File: config.mk
export PLATFORM = asap7
export DESIGN_NAME = sram_fifo_ctrl
export DESIGN_NICKNAME = d
export VERILOG_FILES = /design/src/rtl/sram_fifo_pkg.sv /design/src/rtl/sram_fifo_out_buf.sv /design/src/rtl/sram_fifo_ctrl.sv
export SDC_FILE = /design/constraint.sdc
export NUM_CORES = 1
export LEC_CHECK = 0
export BUFFER_PORTS_ARGS = -buffer_cell BUFx2_ASAP7_75t_R
export CORE_UTILIZATION = 55
export CORNER = BC
export CTS_CLUSTER_DIAMETER = 20
export DETAILED_ROUTE_END_ITERATION = 8
export HOLD_SLACK_MARGIN = 10.0
export PLACE_DENSITY = 0.83
export SYNTH_ARGS = -nofsm -noshare
export SYNTH_HDL_FRONTEND = slang
export SYNTH_SLANG_ARGS = --single-unit
File: constraint.sdc
# times in ps, capacitances in fF
create_clock -name clk -period 500 [get_ports clk]
set_input_delay 100 -clock clk [delete_from_list [all_inputs] [get_ports clk]]
set_output_delay 100 -clock clk [all_outputs]
set_load 5 [all_outputs]
File: src/rtl/sram_fifo_pkg.sv
// Shared constants for the SRAM-backed streaming FIFO controller.
package sram_fifo_pkg;

  localparam int DEFAULT_DATA_WIDTH = 8;
  localparam int DEFAULT_ADDR_WIDTH = 10;

  // Words held in the registered output buffer behind the macro read port.
  localparam int OUT_BUF_DEPTH = 2;
  localparam int OUT_CNT_WIDTH = $clog2(OUT_BUF_DEPTH + 1);

endpackage

File: src/rtl/sram_fifo_out_buf.sv
// Two-entry registered output buffer. Entry 0 is always the head, so
// pop_data comes straight from a flop. A capture and a pop may share a
// cycle; the controller never captures into a full buffer without a pop.
module sram_fifo_out_buf
  import sram_fifo_pkg::*;
#(
  parameter int DATA_WIDTH = DEFAULT_DATA_WIDTH
) (
  input  logic                     clk,
  input  logic                     arst_n_in,
  input  logic                     clear_in,
  input  logic                     capture_valid,
  input  logic [DATA_WIDTH-1:0]    capture_data,
  output logic                     pop_valid,
  input  logic                     pop_ready,
  output logic [DATA_WIDTH-1:0]    pop_data,
  output logic [OUT_CNT_WIDTH-1:0] out_cnt
);

  logic [DATA_WIDTH-1:0] buf0;
  logic [DATA_WIDTH-1:0] buf1;
  logic                  pop_fire;

  assign pop_valid = (out_cnt != '0);
  assign pop_data  = buf0;
  assign pop_fire  = pop_valid & pop_ready;

  // Shift-style buffer: pops move entry 1 into the head, captures fill the
  // first free slot (or the slot freed by a same-cycle pop).
  always_ff @(posedge clk or negedge arst_n_in) begin
    if (!arst_n_in) begin
      buf0    <= '0;
      buf1    <= '0;
      out_cnt <= '0;
    end else if (clear_in) begin
      out_cnt <= '0;
    end else begin
      case ({capture_valid, pop_fire})
        2'b10: begin
          if (out_cnt == '0) buf0 <= capture_data;
          else               buf1 <= capture_data;
          out_cnt <= out_cnt + 1'b1;
        end
        2'b01: begin
          buf0    <= buf1;
          out_cnt <= out_cnt - 1'b1;
        end
        2'b11: begin
          if (out_cnt == OUT_CNT_WIDTH'(1)) begin
            buf0 <= capture_data;
          end else begin
            buf0 <= buf1;
            buf1 <= capture_data;
          end
        end
        default: ;
      endcase
    end
  end

endmodule

File: src/rtl/sram_fifo_ctrl.sv
// Streaming FIFO built on a 1r1w SRAM macro. Writes go straight to the
// macro, reads are issued ahead so the macro's one-cycle read latency is
// hidden behind a two-entry output buffer.
//
// Handshakes: a word moves on a port exactly in a cycle where valid and
// ready are both high at the rising edge. push_ready depends only on
// registered state; pop_valid/pop_data come from flops and stay stable
// until popped. clear_in overrides both ports for its cycle.
module sram_fifo_ctrl
  import sram_fifo_pkg::*;
#(
  parameter int DATA_WIDTH = DEFAULT_DATA_WIDTH,
  parameter int ADDR_WIDTH = DEFAULT_ADDR_WIDTH,
  parameter int DEPTH      = 1 << ADDR_WIDTH
) (
  input  logic                  clk,
  input  logic                  arst_n_in,
  input  logic                  clear_in,
  input  logic                  push_valid,
  output logic                  push_ready,
  input  logic [DATA_WIDTH-1:0] push_data,
  output logic                  pop_valid,
  input  logic                  pop_ready,
  output logic [DATA_WIDTH-1:0] pop_data,
  output logic [ADDR_WIDTH:0]   count,
  output logic                  empty,
  output logic                  full,
  output logic                  sram_csb0,
  output logic [ADDR_WIDTH-1:0] sram_addr0,
  output logic [DATA_WIDTH-1:0] sram_din0,
  output logic                  sram_csb1,
  output logic [ADDR_WIDTH-1:0] sram_addr1,
  input  logic [DATA_WIDTH-1:0] sram_dout1
);

  localparam logic [ADDR_WIDTH:0]   DEPTH_CNT     = (ADDR_WIDTH + 1)'(DEPTH);
  localparam logic [ADDR_WIDTH-1:0] LAST_ADDR     = ADDR_WIDTH'(DEPTH - 1);
  localparam logic [2:0]            OUT_BUF_LIMIT = 3'(OUT_BUF_DEPTH);

  logic [ADDR_WIDTH-1:0]    wr_ptr;
  logic [ADDR_WIDTH-1:0]    rd_ptr;
  logic [ADDR_WIDTH:0]      sram_cnt;
  logic                     rd_pending;
  logic [OUT_CNT_WIDTH-1:0] out_cnt;
  logic                     push_fire;
  logic                     pop_fire;
  logic                     issue;
  logic [2:0]               buf_after;

  assign full       = (count == DEPTH_CNT);
  assign empty      = (count == '0);
  assign push_ready = !full;
  assign push_fire  = push_valid & push_ready & !clear_in;
  assign pop_fire   = pop_valid & pop_ready & !clear_in;

  // Output-buffer occupancy once this cycle's pop and in-flight read settle;
  // a new read is only issued if its word is sure to have a slot.
  assign buf_after = {1'b0, out_cnt} + {2'b0, rd_pending} - {2'b0, pop_fire};
  assign issue     = (sram_cnt != '0) & (buf_after < OUT_BUF_LIMIT) & !clear_in;

  // Macro port drive is combinational from this cycle's handshake.
  always_comb begin
    sram_csb0  = !push_fire;
    sram_addr0 = wr_ptr;
    sram_din0  = push_data;
    sram_csb1  = !issue;
    sram_addr1 = rd_ptr;
  end

  // Pointers, occupancy counters and the read-pending flag.
  always_ff @(posedge clk or negedge arst_n_in) begin
    if (!arst_n_in) begin
      wr_ptr     <= '0;
      rd_ptr     <= '0;
      sram_cnt   <= '0;
      count      <= '0;
      rd_pending <= 1'b0;
    end else if (clear_in) begin
      wr_ptr     <= '0;
      rd_ptr     <= '0;
      sram_cnt   <= '0;
      count      <= '0;
      rd_pending <= 1'b0;
    end else begin
      if (push_fire) wr_ptr <= (wr_ptr == LAST_ADDR) ? '0 : wr_ptr + 1'b1;
      if (issue)     rd_ptr <= (rd_ptr == LAST_ADDR) ? '0 : rd_ptr + 1'b1;
      rd_pending <= issue;
      case ({push_fire, issue})
        2'b10:   sram_cnt <= sram_cnt + 1'b1;
        2'b01:   sram_cnt <= sram_cnt - 1'b1;
        default: ;
      endcase
      case ({push_fire, pop_fire})
        2'b10:   count <= count + 1'b1;
        2'b01:   count <= count - 1'b1;
        default: ;
      endcase
    end
  end

  sram_fifo_out_buf #(
    .DATA_WIDTH (DATA_WIDTH)
  ) u_out_buf (
    .clk           (clk),
    .arst_n_in     (arst_n_in),
    .clear_in      (clear_in),
    .capture_valid (rd_pending),
    .capture_data  (sram_dout1),
    .pop_valid     (pop_valid),
    .pop_ready     (pop_ready),
    .pop_data      (pop_data),
    .out_cnt       (out_cnt)
  );

endmodule

* After elaboration in Yosys (flattened, before gate mapping) *
Index checks and enable logic that the tools add are counted.

word-level totals
  output and inout bits = 53
  bits in registers = 61
  logic and storage cells = 76

operators by class
  magnitude comparators = 1
  reduce and logical (&&, ||, !) cells = 17
  $add $sub $neg = 10
  bitwise logic cells = 7
  equal/unequal tests = 14
  mux-type cells = 19

operator list
  cell                                                number
  two-way mux 10 bit                                  6
  one-hot mux 11 bit (2 select lines)                 2
  two-way mux 8 bit                                   4
  one-hot mux 8 bit (3 select lines)                  1
  adder 11 x 1 -> 11 bit, second input constant       2
  two-way mux 11 bit                                  2
  subtractor 11 x 1 -> 11 bit, second input constant  2
  adder 10 x 1 -> 10 bit, second input constant       2
  == test 10 bit, second input constant               2
  one-hot mux 8 bit (2 select lines)                  1
  nonzero test 3 bit                                  4
  == test 11 bit, second input constant               1
  logical NOT 11 bit                                  1
  nonzero test 11 bit                                 1
  == test 2 x 1 -> 1 bit, second input constant       4
  == test 2 bit, second input constant                4
  nonzero test 2 bit                                  4
  bitwise AND 1 bit                                   6
  logical NOT 1 bit                                   4
  inequality test 2 bit, second input constant        2
  one-hot mux 2 bit (2 select lines)                  1
  AND reduction 4 bit                                 1
  adder 2 x 1 -> 3 bit                                1
  < comparator 3 x 2 -> 1 bit, second input constant  1
  other kinds (9)                                     9

* Depth between registers and ports, before layout *
Gate-level depths: netlist of the first run.

  word-level depth = 10
  gate-level depth with buffers = 14
  mapped depth without buffers = 12

* By module *
From an unflattened synthesis of the first run, not the netlist that was laid out.

unflattened totals
  cell total of the unflattened synthesis = 460
  area, all modules = 60.930 um2

modules (own cells, without submodules)
  module             instances  area each (um2)  sequential area each (um2)  cells an instance
  sram_fifo_ctrl     1          46.233           16.300                      355
  sram_fifo_out_buf  1          14.697           6.823                       105

* Least setup slack after synthesis of the first run *
OpenSTA, ideal clock, no wires.

  path kind = input to register
  start point = input pop_ready
  end point = register sram_cnt[6]
  data required time = 494.2 ps
  path buffers = 2
  arrival time = 411.8 ps
  cell stages on the path = 14
  path slack = 82.5 ps
  path through = BUFx2 > OA21x2 > AOI21x1 > OR3x1 > INVx2 > BUFx2 > NAND2x1 > FAx1 > INVx1 > OR5x1 > OR4x1 > OA211x2 > OR3x1 > AO32x1

on the way
  longest elaborated chain between the ends = 9
  elaborated cells on any way between the ends = 11
  classes of those cells = add/sub: 1; order compare: 1; eq/ne: 2; mux: 2; bitwise: 4; reduce/logical: 1

ends and longest elaborated chain
  element                                                         RTL line              RTL
  start: declaration                                              sram_fifo_ctrl.sv:23  input logic pop_ready,
  bitwise AND 1 bit (*) (2 in a row)                              sram_fifo_ctrl.sv:54  assign pop_fire = pop_valid & pop_ready & !clear_in;
  subtractor 3 x 1 -> 3 bit (*)                                   sram_fifo_ctrl.sv:58  assign buf_after = {1'b0, out_cnt} + {2'b0, rd_pending} - {2'b0, pop_fire};
  < comparator 3 x 2 -> 1 bit (*)                                 sram_fifo_ctrl.sv:59  assign issue = (sram_cnt != '0) & (buf_after < OUT_BUF_LIMIT) & !clear_in;
  bitwise AND 1 bit (*) (2 in a row)                              sram_fifo_ctrl.sv:59
  == test 2 x 1 -> 1 bit / == test 2 bit (equally long branches)  sram_fifo_ctrl.sv:88  case ({push_fire, issue})
  one-hot mux 11 bit (2 select lines)                             sram_fifo_ctrl.sv:88
  two-way mux 11 bit                                              sram_fifo_ctrl.sv:78  end else if (clear_in) begin
  end signal: assignment                                          sram_fifo_ctrl.sv:89  2'b10: sram_cnt <= sram_cnt + 1'b1;
  end signal: assignment                                          sram_fifo_ctrl.sv:90  2'b01: sram_cnt <= sram_cnt - 1'b1;
  end: declaration                                                sram_fifo_ctrl.sv:42  logic [ADDR_WIDTH:0] sram_cnt;

Mark *: on every way between the ends. The rest lies on a longest branch, timed or not.
A chain may end at the register's enable or synchronous reset.

* Worst setup path in the final report of the first run *
  start point = register count[5]
  end point = register sram_cnt[6]

on the way
  longest elaborated chain between the ends = 7
  elaborated cells on any way between the ends = 9
  classes of those cells = eq/ne: 3; mux: 2; bitwise: 2; reduce/logical: 2

ends and longest elaborated chain
  element                                                         RTL line              RTL
  start: declaration                                              sram_fifo_ctrl.sv:25  output logic [ADDR_WIDTH:0] count,
  start signal: assignment                                        sram_fifo_ctrl.sv:94  2'b10: count <= count + 1'b1;
  start signal: assignment                                        sram_fifo_ctrl.sv:95  2'b01: count <= count - 1'b1;
  == test 11 bit (*)                                              sram_fifo_ctrl.sv:50  assign full = (count == DEPTH_CNT);
  logical NOT 1 bit (*)                                           sram_fifo_ctrl.sv:52  assign push_ready = !full;
  bitwise AND 1 bit (*) (2 in a row)                              sram_fifo_ctrl.sv:53  assign push_fire = push_valid & push_ready & !clear_in;
  == test 2 x 1 -> 1 bit / == test 2 bit (equally long branches)  sram_fifo_ctrl.sv:88
  one-hot mux 11 bit (2 select lines)                             sram_fifo_ctrl.sv:88
  two-way mux 11 bit                                              sram_fifo_ctrl.sv:78

Marks and branches as above.

==> summary.md, run 1 <==
| Metric | Value |
|---|---|
| VDD IR-drop max | `4260 µV` |
| CTS tree | `done` |
| Clock H-tree levels | `3` |
| Final Hold Fails | `0` |
| Antenna Nets Post-Route | `0` |
| Setup violators final | `0` |
| Initial DRC Count | `186` |
| Root buf cell | `BUFx2` |
| Hold Startpoint | `u_out_buf.pop_data[6]$_DFFE_PN0P_` |
| Period minus WS final | `389 ps` |
| Final #Nets | `578` |
| Initial Util | `56.8%` |
| Clock sinks | `61` |
| Drt pass-1 iters | `4` |
| Largest net degree at the start of global routing | `62` |
| Worst Setup End Kind | `flop` |
| Ys async rst share | `100%` |
| Die W | `12.6 µm` |
| P per Cell Area | `11,800 mW/mm²` |
| Gate Count Post-Synth | `460` |
| Max FO, Critical Path | `10` |
| Die area | `158 µm²` |
| Tot Pwr | `0.809 mW` |
| Core ar. | `108 µm²` |
| Period utilization | `77.8%` |
| Antenna fix cells | `0` |
| Quantity of I/O buffers inserted on ports | `57` |
| Worst-Margin Slew | `209 ps` |
| CTS Hold Bufs | `0` |
| Worst-path clk slew | `25 ps` |
| Clk buf depth | `2` |
| Die height | `12.6 µm` |
| Commonest non-fill, non-tap cell in the layout | `BUFx2` |
| Drt wl/cell | `1.90 µm` |
| Vias/cell | `7.31` |
| Slew margin rel. | `34.7%` |
| Hpwl dp | `871 µm` |
| Seq/Total Area, Yosys | `37.7%` |
| DRC | `0` |
| Most frequent cells in the layout | `BUFx2 (67), INVx1 (62), DFFASRHQNx1 (61), TIEHIx1 (61), NAND2x1 (37)` |
| WL final | `1210 µm` |
| Fmax | `2570 MHz` |
| Vias | `4,645` |
| I/O Pins | `74` |
| Worst hold path type | `reg2reg` |
| Status | `complete, no violations` |
| Crit path kind | `reg2reg` |
| Mean Syn Cell Area | `0.133 µm²` |
| Distinct cells, synth | `41` |
| Yosys reg bits | `61` |
| Synth warnings | `1` |
| GRT Total Usage | `9.36%` |
| RSZ-0062 raised after global routing | `false` |
| Global-route wire length before repair | `2000 µm` |
| Critical Path RT | `543 ps` |
| Critical path origin | `count[5]$_DFFE_PN0P_` |
| Count of pins over their slew limit | `0` |
| Arrival time at the worst endpoint | `432 ps` |
| Row cnt | `38` |
| Worst-Skew Late Latency | `46 ps` |
| Predominant post-synthesis flop cell | `DFFASRHQNx1` |
| P_leak | `34.9 nW` |
| Maxcap violations | `0` |
| Clk_skew | `4.44 ps` |
| CTS buffer count | `9` |
| Vias in the first global route | `4,249` |
| Grt total ovfl | `0` |
| Synthesized area | `61.4 µm²` |
| Aggregate negative setup slack | `0 ps` |
| Post-CTS setup buffer count | `0` |
| Gp weighted congestion | `0.577` |
| Area delta synth->final | `12.1%` |
| Share of cells above drive strength 1 | `28.4%` |
| Reg2reg start | `count[5]$_DFFE_PN0P_` |
| Worst setup SP type | `flop` |
| Resized cells post-CTS | `0` |
metal layers:
layer | up-vias | GRT usage [%] | wire length [µm]
M6 | 0 | 0.0393 | 0
M1 | 1717 | - | -
M5 | 2 | 3.13 | 40
M4 | 56 | 2.56 | 139
M2 | 2521 | 21.2 | 414
M7 | - | 0 | 0
M3 | 349 | 18.8 | 613
power by group:
group	total, mW	switching, mW	leakage [nW]	internal (mW)
Sequential	0.281	0.0712	6.55	0.210
Clock	0.122	0.0696	0.978	0.0522
Combinational	0.406	0.226	27.4	0.180
cell usage after synthesis (all sizes together) (13+ instances only):
cell,count,area share (%)
INV,67,5.1
OR3,19,2.7
OA211,17,3.2
AO21,21,3.0
DFFASRHQN,61,38
AOI21,13,2.5
BUF,36,5.2
AND3,21,3.0
OAI21,14,2.7
NAND2,37,5.3
OR4,24,4.0
AND2,22,3.1
NOR2,18,2.6
kinds of logic after synthesis:
| family | Yosys count | synth area share (%) |
|---|---|---|
| AOI/OAI and AO/OA | 97 | 19.7 |
| DFF | 61 | 37.7 |
| xor gates and xnor gates | 10 | 2.61 |
| other | 1 | 0.0712 |
| adders and majority gates | 2 | 0.665 |
| buffers and inverters | 103 | 10.4 |
| and+or+nand+nor | 186 | 28.9 |
path summary, 6_finish.rpt:
kind	to	slack (ps)	depth (start not counted)
max	sram_cnt[6]$_DFFE_PN0P_	111	12
min reg2reg	u_out_buf.pop_data[6]$_DFFE_PN0P_	40	1
min	u_out_buf.pop_data[6]$_DFFE_PN0P_	40	1
min in group asynchronous	count[5]$_DFFE_PN0P_	90	1
max in group asynchronous	sram_cnt[2]$_DFFE_PN0P_	363	1
max reg2reg	sram_cnt[6]$_DFFE_PN0P_	111	12
worst max-delay path: stages, from the launching register on:
cell and delay, ps:
DFFASRHQNx1 72, AND4x1 30, AND5x1 42, NOR2x1 19, INVx2 20, NAND2x1 11
FAx1 24, INVx1 26, OR5x1 44, OR4x1 27, OA211x2 26, OR3x1 20
AO32x1 21
stage by stage:
stage	setup slack (ps)	util, %	hold slack [ps]	instance area (µm²)	instances
after floorplan	82.5	-	38.0	64.0	520
after global placement	84.4	62.4	39.4	67.4	620
after detailed placement	78.9	62.4	39.5	67.4	620
after CTS	116	63.7	39.8	68.8	635
after global routing	102	63.7	41.3	68.8	635
final	111	63.7	39.8	68.8	635
layout make-up:
class                           instances  area (µm²)
Multi-Input combinational cell        295        31.9
Clock buffer                           12        1.14
Inverter                               67        3.13
Timing Repair Buffer                   60        4.42
Fill cell                             584        39.2
Tap cell                               76        2.22
Sequential cell                        61        23.1
Clock inverter                          3       0.233
Tie cell                               61        2.67
sequential cells by signal, summed over array words and instances (netlist names):
| register | cells |
|---|---|
| count | 11 |
| sram_addr0 | 10 |
| u_out_buf.buf1 | 8 |
| rd_pending | 1 |
| sram_cnt | 11 |
| sram_addr1 | 10 |
| u_out_buf.out_cnt | 2 |
| u_out_buf.pop_data | 8 |
No activity file was read; power rests on OpenSTA's default activity.
==> run 2: changes to the inputs <==
clock period = 390 ps   (was 500 ps; I/O delays follow)
==> run 2 against run 1 <==
Compared with the run above:
- register-to-register slack worse by 80 ps
- setup slack worse by 80 ps
- global-route usage up 0.30 points
- sequential share of layout area down 0.44 points
- total power up 33%
- die area unchanged
- clock skew down 1.1 ps
- count of clock-buffer cells in the layout up 1
==> summary.md, run 2 (same netlist as run 1, synthesis figures left out) <==
| Metric | Value |
|---|---|
| Combinational Power Share | `51.8% (was 50.2%)` |
| Worst hold path type | `reg2reg (unchanged)` |
| Worst-Margin Slew | `210 ps (was 209 ps)` |
| Worst-path clk slew | `23 ps (was 25 ps)` |
| GRT Total Usage | `9.66% (was 9.36%)` |
| Row cnt | `38 (unchanged)` |
| Antenna fix cells | `0 (unchanged)` |
| Arrival time at the worst endpoint | `402 ps (was 432 ps)` |
| Drt wl/cell | `1.94 µm (was 1.90 µm)` |
| Max FO, Critical Path | `7 (was 10)` |
| Worst Setup End Kind | `flop (unchanged)` |
| Crit path buffers/inverters | `2 (unchanged)` |
| Status | `complete, no violations (unchanged)` |
| Sw Share | `44.4% (was 45.4%)` |
| Drt pass-1 iters | `4 (unchanged)` |
| Post-DP Area | `68.1 µm² (was 67.4 µm²)` |
| Initial DRC Count | `185 (was 186)` |
| Max incr delay on CP | `61 ps (was 72 ps)` |
| Reg area | `23.1 µm² (unchanged)` |
| Area of the multi-input gates | `31.9 µm² (unchanged)` |
| Post-CTS setup buffer count | `0 (unchanged)` |
| Int Power | `0.599 mW (was 0.442 mW)` |
| Vias in the first global route | `4,428 (was 4,249)` |
| Top delay family on crit path | `simple AND/OR/NAND/NOR gates (unchanged)` |
| Core ar. | `108 µm² (unchanged)` |
| Critical Path RT | `432 ps (was 543 ps)` |
| Count of pins over their slew limit | `0 (unchanged)` |
| Inst Count DP | `628 (was 620)` |
| VDD IR-drop max | `5200 µV (was 4260 µV)` |
| P per Cell Area | `15,400 mW/mm² (was 11,800 mW/mm²)` |
| Switching pwr | `0.478 mW (was 0.367 mW)` |
| Critical-path top delay cell | `DFFASRHQNx1 (unchanged)` |
| Layout Cells excl Fill | `643 (was 635)` |
| Most frequent cells in the layout | `BUFx2 (67), INVx1 (62), DFFASRHQNx1 (61), TIEHIx1 (61), NAND2x1 (37) (unchanged)` |
| Final Hold Fails | `0 (unchanged)` |
| Grt total ovfl | `0 (unchanged)` |
| Fill count | `593 (was 584)` |
| Share of cells above drive strength 1 | `29.5% (was 28.4%)` |
| Worst setup SP type | `flop (unchanged)` |
| Clk network pwr share | `16.4% (was 15.1%)` |
| Aggregate negative setup slack | `0 ps (unchanged)` |
| Maxcap violations | `0 (unchanged)` |
| Clock H-tree levels | `3 (unchanged)` |
| Die W | `12.6 µm (unchanged)` |
| Largest net degree at the start of global routing | `62 (unchanged)` |
| Quantity of I/O buffers inserted on ports | `57 (unchanged)` |
| P_leak | `36.0 nW (was 34.9 nW)` |
| Die area | `158 µm² (unchanged)` |
| Antenna Nets Post-Route | `0 (unchanged)` |
| Resized cells post-CTS | `0 (unchanged)` |
| Vias/cell | `7.25 (was 7.31)` |
| Gp weighted congestion | `0.605 (was 0.577)` |
| Period utilization | `92.2% (was 77.8%)` |
| Die height | `12.6 µm (unchanged)` |
| Design Area, Final | `69.7 µm² (was 68.8 µm²)` |
| Reg power frac | `31.8% (was 34.8%)` |
| DRC | `0 (unchanged)` |
| Clk buf depth | `2 (unchanged)` |
| CP Cell Sequence | `AND4x1 -> AND5x1 -> NOR2x1 -> INVx2 -> NAND2x1 -> FAx1 -> INVx1 -> OR5x1 -> OR4x1 -> OA211x2 -> OR3x1 -> AO32x1 (unchanged)` |
| Global-route wire length before repair | `2060 µm (was 2000 µm)` |
| Hpwl dp | `906 µm (was 871 µm)` |
| Vias | `4,664 (was 4,645)` |
| Clk_skew | `3.38 ps (was 4.44 ps)` |
| Initial Util | `56.8% (unchanged)` |
| CTS buffer count | `9 (unchanged)` |
| Fmax | `2780 MHz (was 2570 MHz)` |
| Largest regs | `count (11), sram_cnt (11) (unchanged)` |
| Area delta synth->final | `13.6% (was 12.1%)` |
| CTS tree | `done (unchanged)` |
| Period minus WS final | `359 ps (was 389 ps)` |
| I/O Pins | `74 (unchanged)` |
| RSZ-0062 raised after global routing | `false (unchanged)` |
| Setup violators final | `0 (unchanged)` |
| Crit path kind | `reg2reg (unchanged)` |
| Clock sinks | `61 (unchanged)` |
| CTS Hold Bufs | `0 (unchanged)` |
| Root buf cell | `BUFx2 (unchanged)` |
| WL final | `1250 µm (was 1210 µm)` |
| Worst-Skew Late Latency | `45 ps (was 46 ps)` |
| Final #Nets | `586 (was 578)` |
| Final Util | `64.5% (was 63.7%)` |
| Commonest non-fill, non-tap cell in the layout | `BUFx2 (unchanged)` |
| Slew margin rel. | `34.3% (was 34.7%)` |
| Tot Pwr | `1.08 mW (was 0.809 mW)` |
run 2: cell types whose count changed in the layout (fill, tap and decap cells not counted):
cell,change
BUFx8,-1
BUFx3,+8
BUFx12,+2
INVx3,-1
run 2: layer usage:
layer | GRT usage [%] | vias up | share of wire (%) | routed length, µm
M1 | - | 1733 | - | -
M2 | 22.0 | 2520 | 34 | 429
M3 | 19.0 | 339 | 50 | 621
M4 | 3.03 | 70 | 12 | 148
M5 | 3.36 | 2 | 3.8 | 47
M6 | 0.0393 | 0 | 0 | 0
M7 | 0 | - | 0 | 0
run 2: final timing paths:
kind / slack [ps] / depth (start not counted) / to / start
max: 31 / 12 / sram_cnt[6]$_DFFE_PN0P_ / count[4]$_DFFE_PN0P_
min: 40 / 1 / u_out_buf.pop_data[3]$_DFFE_PN0P_ / u_out_buf.pop_data[3]$_DFFE_PN0P_
max reg2reg: 31 / 12 / sram_cnt[6]$_DFFE_PN0P_ / count[4]$_DFFE_PN0P_
min reg2reg: 40 / 1 / u_out_buf.pop_data[3]$_DFFE_PN0P_ / u_out_buf.pop_data[3]$_DFFE_PN0P_
max in group asynchronous: 278 / 1 / u_out_buf.pop_data[4]$_DFFE_PN0P_ / arst_n_in
min in group asynchronous: 68 / 1 / sram_addr0[9]$_DFFE_PN0P_ / arst_n_in
run 2: worst register-to-register path, stage delays in order (launching register included):
cell         delay, ps
DFFASRHQNx1         61
AND4x1              28
AND5x1              42
NOR2x1              20
INVx2               10
NAND2x1             10
FAx1                24
INVx1               27
OR5x1               41
OR4x1               28
OA211x2             26
OR3x1               20
AO32x1              22
run 2: power groups by stage:
stage / clock network, mW / registers (mW) / logic [mW]
2_1_floorplan: 0 / 0.329 / 0.491
3_3_place_gp: 0 / 0.346 / 0.546
3_5_place_dp: 0 / 0.348 / 0.554
4_1_cts: 0.178 / 0.341 / 0.556
5_1_grt: 0.185 / 0.348 / 0.581
6_report: 0.177 / 0.342 / 0.558
run 2: cell type report:
class,count,area share (%)
Tie cell,61,3.83
Multi-Input combinational cell,295,45.7
Inverter,67,4.50
Sequential cell,61,33.2
Tap cell,76,3.18
Clock buffer,13,2.05
Timing Repair Buffer,68,7.34
Clock inverter,2,0.230
run 2: stage by stage:
stage / setup WS, ps / hold slack, ps
6_report: 30.6 / 39.5
5_1_grt: 21.4 / 40.4
4_1_cts: 34.5 / 40.0
3_5_place_dp: 16.5 / 39.3
3_3_place_gp: 24.4 / 39.4
2_1_floorplan: 1.74 / 38.0
==> run 3: changes to the inputs <==
RECOVER_POWER = 100   (was default)
SETUP_SLACK_MARGIN = 15.0   (was default)
SYNTH_HIERARCHICAL = 1   (was default)
SYNTH_MINIMUM_KEEP_SIZE = 0   (was default)
==> run 3 against run 2 <==
Compared with the run above:
- total power increased by 0.65%
- routed wire length decreased by 1.4%
- global-route usage increased by 0.26 points
- setup slack got worse by 7.1 ps
- register-to-register slack got worse by 7 ps
- critical path depth unchanged
- critical path type unchanged
- largest power group unchanged
==> summary.md, run 3 <==
| Metric | Value |
|---|---|
| Synth top cells by count | `INVx1 (65), DFFASRHQNx1 (61), AO21x1 (39) (was INVx1 (62), DFFASRHQNx1 (61), NAND2x1 (37))` |
| P_leak | `35.8 nW (was 36.0 nW)` |
| Max FO, Critical Path | `10 (was 7)` |
| Predominant post-synthesis flop cell | `DFFASRHQNx1 (unchanged)` |
| Cells on Worst Hold Path | `1 (unchanged)` |
| Vias in the first global route | `4,341 (was 4,428)` |
| Gate Count Post-Synth | `460 (unchanged)` |
| Worst Setup End Kind | `flop (unchanged)` |
| Root buf cell | `BUFx2 (unchanged)` |
| Most frequent cells in the layout | `BUFx2 (75), INVx1 (68), DFFASRHQNx1 (61), TIEHIx1 (61), AO21x1 (41) (was BUFx2 (67), INVx1 (62), DFFASRHQNx1 (61), TIEHIx1 (61), NAND2x1 (37))` |
| CTS tree | `done (unchanged)` |
| Sw Share | `43.9% (was 44.4%)` |
| Clk_skew | `4.30 ps (was 3.38 ps)` |
| Post-synth top area cell | `DFFASRHQNx1 (unchanged)` |
| Most frequent CP cell | `OR4x1` |
| CTS buffer count | `9 (unchanged)` |
| Antenna Nets Post-Route | `0 (unchanged)` |
| Largest regs | `count (11), sram_cnt (11) (unchanged)` |
| Max incr delay on CP | `59 ps (was 61 ps)` |
| Die area | `157 µm² (was 158 µm²)` |
| Period utilization | `94.0% (was 92.2%)` |
| Worst-path clk slew | `25 ps (was 23 ps)` |
| Worst-Margin Slew | `207 ps (was 210 ps)` |
| Arrival time at the worst endpoint | `400 ps (was 402 ps)` |
| CP Cell Sequence | `AND5x2 -> AND3x1 -> INVx5 -> AO21x1 -> INVx1 -> FAx1 -> OR4x1 -> OR4x1 -> NOR3x1 -> OA22x2 -> XNOR2x2 -> AND2x2 (was AND4x1 -> AND5x1 -> NOR2x1 -> INVx2 -> NAND2x1 -> FAx1 -> INVx1 -> OR5x1 -> OR4x1 -> OA211x2 -> OR3x1 -> AO32x1)` |
| Crit path kind | `reg2reg (unchanged)` |
| Tot Pwr | `1.08 mW (about the same)` |
| Clock H-tree levels | `3 (unchanged)` |
| Post-synth top area share | `38.0% (was 37.7%)` |
| Mean Syn Cell Area | `0.132 µm² (was 0.133 µm²)` |
| Largest net degree at the start of global routing | `62 (unchanged)` |
| Distinct cells, synth | `45 (was 41)` |
| Adder-cell area share of the yosys netlist | `0.670% (was 0.665%)` |
| Worst-Skew Late Latency | `47 ps (was 45 ps)` |
| Seq/Total Area, Yosys | `38.0% (was 37.7%)` |
| Initial DRC Count | `171 (was 185)` |
| Row cnt | `38 (unchanged)` |
| Commonest non-fill, non-tap cell in the layout | `BUFx2 (unchanged)` |
| FF-to-FF setup slack | `23 ps (was 31 ps)` |
| Resized cells post-CTS | `0 (unchanged)` |
| Drt wl/cell | `1.89 µm (was 1.94 µm)` |
| Largest cells by area after synthesis | `DFFASRHQNx1 (38%), AO21x1 (5.6%), INVx1 (4.7%) (was DFFASRHQNx1 (38%), NAND2x1 (5.3%), INVx1 (4.4%))` |
| Hpwl dp | `912 µm (was 906 µm)` |
| Antenna fix cells | `0 (unchanged)` |
| M3 Track Usage GR | `20.7% (was 19.0%)` |
| Aggregate negative setup slack | `0 ps (unchanged)` |
| Int Power | `0.608 mW (was 0.599 mW)` |
| Setup violators final | `0 (unchanged)` |
| Fmax | `2730 MHz (was 2780 MHz)` |
| VDD IR-drop max | `5790 µV (was 5200 µV)` |
| Worst reg2reg path depth | `12 (unchanged)` |
| Worst hold endpoint | `sram_addr1[8]$_DFFE_PN0P_ (was u_out_buf.pop_data[3]$_DFFE_PN0P_)` |
| Ys async rst share | `100% (unchanged)` |
| RSZ-0062 raised after global routing | `false (unchanged)` |
| Switching pwr | `0.475 mW (was 0.478 mW)` |
| Quantity of I/O buffers inserted on ports | `57 (unchanged)` |
| DRC | `0 (unchanged)` |
| M2 Use GR | `21.9% (was 22.0%)` |
| Synthesized area | `60.9 µm² (was 61.4 µm²)` |
| Reg2reg start | `count[1]$_DFFE_PN0P_ (was count[4]$_DFFE_PN0P_)` |
| Critical path origin | `count[1]$_DFFE_PN0P_ (was count[4]$_DFFE_PN0P_)` |
| Yosys reg bits | `61 (unchanged)` |
| Critical Path RT | `424 ps (was 432 ps)` |
| Clk network pwr share | `16.0% (was 16.4%)` |
| Period minus WS final | `367 ps (was 359 ps)` |
| Worst hold path type | `reg2reg (unchanged)` |
| Vias | `4,675 (was 4,664)` |
| GRT Total Usage | `9.92% (was 9.66%)` |
| Grt M4 use | `2.92% (was 3.03%)` |
| Grt total ovfl | `0 (unchanged)` |
| Slew margin rel. | `35.4% (was 34.3%)` |
| CTS Hold Bufs | `0 (unchanged)` |
| Initial Util | `56.7% (was 56.8%)` |
| Simple-gate portion of the synthesized area | `26.5% (was 28.9%)` |
| Critical-path top delay cell | `DFFASRHQNx1 (unchanged)` |
| Count of pins over their slew limit | `0 (unchanged)` |
| Final #Nets | `593 (was 586)` |
| Reg power frac | `30.3% (was 31.8%)` |
| Drt pass-1 iters | `4 (unchanged)` |
| Status | `complete, no violations (unchanged)` |
| Gp weighted congestion | `0.575 (was 0.605)` |
| Global-route wire length before repair | `2010 µm (was 2060 µm)` |
| P per Cell Area | `15,600 mW/mm² (was 15,400 mW/mm²)` |
| Xor/xnor share of the synthesized area | `3.42% (was 2.61%)` |
| Worst reg2reg path endpoint | `count[10]$_DFFE_PN0P_ (was sram_cnt[6]$_DFFE_PN0P_)` |
| Complex-gate fraction of the synthesized area | `20.6% (was 19.7%)` |
| Die W | `12.5 µm (was 12.6 µm)` |
| Synth warnings | `33 (was 1)` |
| Hold Startpoint | `sram_addr1[8]$_DFFE_PN0P_ (was u_out_buf.pop_data[3]$_DFFE_PN0P_)` |
| Combinational Power Share | `53.8% (was 51.8%)` |
| Maxcap violations | `0 (unchanged)` |
| Share of cells above drive strength 1 | `29.4% (was 29.5%)` |
| Area delta synth->final | `13.8% (was 13.6%)` |
| I/O Pins | `74 (unchanged)` |
| Post-CTS setup buffer count | `0 (unchanged)` |
| WL final | `1230 µm (was 1250 µm)` |
| Final Hold Fails | `0 (unchanged)` |
| Vias/cell | `7.18 (was 7.25)` |
| Worst setup SP type | `flop (unchanged)` |
| Dominant cell by count in the synthesized netlist | `INVx1 (unchanged)` |
| Main combinational cell family by area after synthesis | `simple AND/OR/NAND/NOR gates (unchanged)` |
| Most Crowded Layer GR | `M2 (unchanged)` |
| Clock sinks | `61 (unchanged)` |
| Die height | `12.5 µm (was 12.6 µm)` |
| Core ar. | `107 µm² (was 108 µm²)` |
| Clk buf depth | `2 (unchanged)` |
run 3: power groups by stage:
stage / combinational, mW / sequential [mW] / clock, mW
after floorplan: 0.519 / 0.321 / 0
after global placement: 0.573 / 0.332 / 0
after detailed placement: 0.583 / 0.333 / 0
after CTS: 0.584 / 0.328 / 0.174
after global routing: 0.604 / 0.332 / 0.181
final: 0.582 / 0.328 / 0.173
run 3: stage by stage:
step	cells	util [%]	hold slack (ps)	setup slack, ps	area [µm²]
after floorplan	519	-	40.5	18.4	63.6
after global placement	635	63.3	42.2	24.0	68.1
after detailed placement	635	63.3	42.7	16.0	68.1
after CTS	651	64.8	43.1	32.9	69.7
after global routing	651	64.5	42.0	14.8	69.3
final	651	64.5	43.0	23.5	69.3
run 3: layer usage:
metal	vias up	routed length [µm]	part of all wire, %
M1	1744	-	-
M2	2528	420	34
M3	341	634	52
M4	60	132	11
M5	2	43	3.5
M6	0	0	0
M7	-	0	0
run 3: critical path, delay by kind of cell, from the launching register on:
family / cells / cell delay (ps)
flip-flops: 1 / 59
AO/OA/AOI/OAI: 2 / 46
XOR/XNOR: 1 / 20
adder cells (fa/ha/maj): 1 / 27
AND/OR/NAND/NOR: 6 / 154
buffers and inverters: 2 / 45
run 3: layout make-up:
cell class              instances  area (µm²)
fillers                       598        38.1
tie cells                      61        2.67
flip-flops and latches         61        23.1
clock buffers                  12        1.24
clock inverters                 4       0.350
inverters                      71        3.21
multi-input cells             293        31.1
well taps                      76        2.22
repair buffers                 73        5.42
run 3: logic make-up (layout without fill, tap and decap cells):
kind of cell               after synthesis  count (layout)
AOI/OAI and AO/OA                      112             112
xor gates and xnor gates                13              13
adders and majority gates                2               2
buffers and inverters                  104             160
DFF                                     61              61
other                                    2              61
and+or+nand+nor                        166             166
run 3: worst max path at each step:
| stage | end | slack (ps) | cells past startpoint |
|---|---|---|---|
| final | count[10]$_DFFE_PN0P_ | 23 | 12 |
| after global routing | count[10]$_DFFE_PN0P_ | 15 | 12 |
| after CTS | sram_cnt[10]$_DFFE_PN0P_ | 33 | 13 |
| after detailed placement | sram_cnt[10]$_DFFE_PN0P_ | 16 | 13 |
| after global placement | sram_cnt[10]$_DFFE_PN0P_ | 24 | 13 |
| after floorplan | sram_cnt[10]$_DFFE_PN0P_ | 18 | 15 |
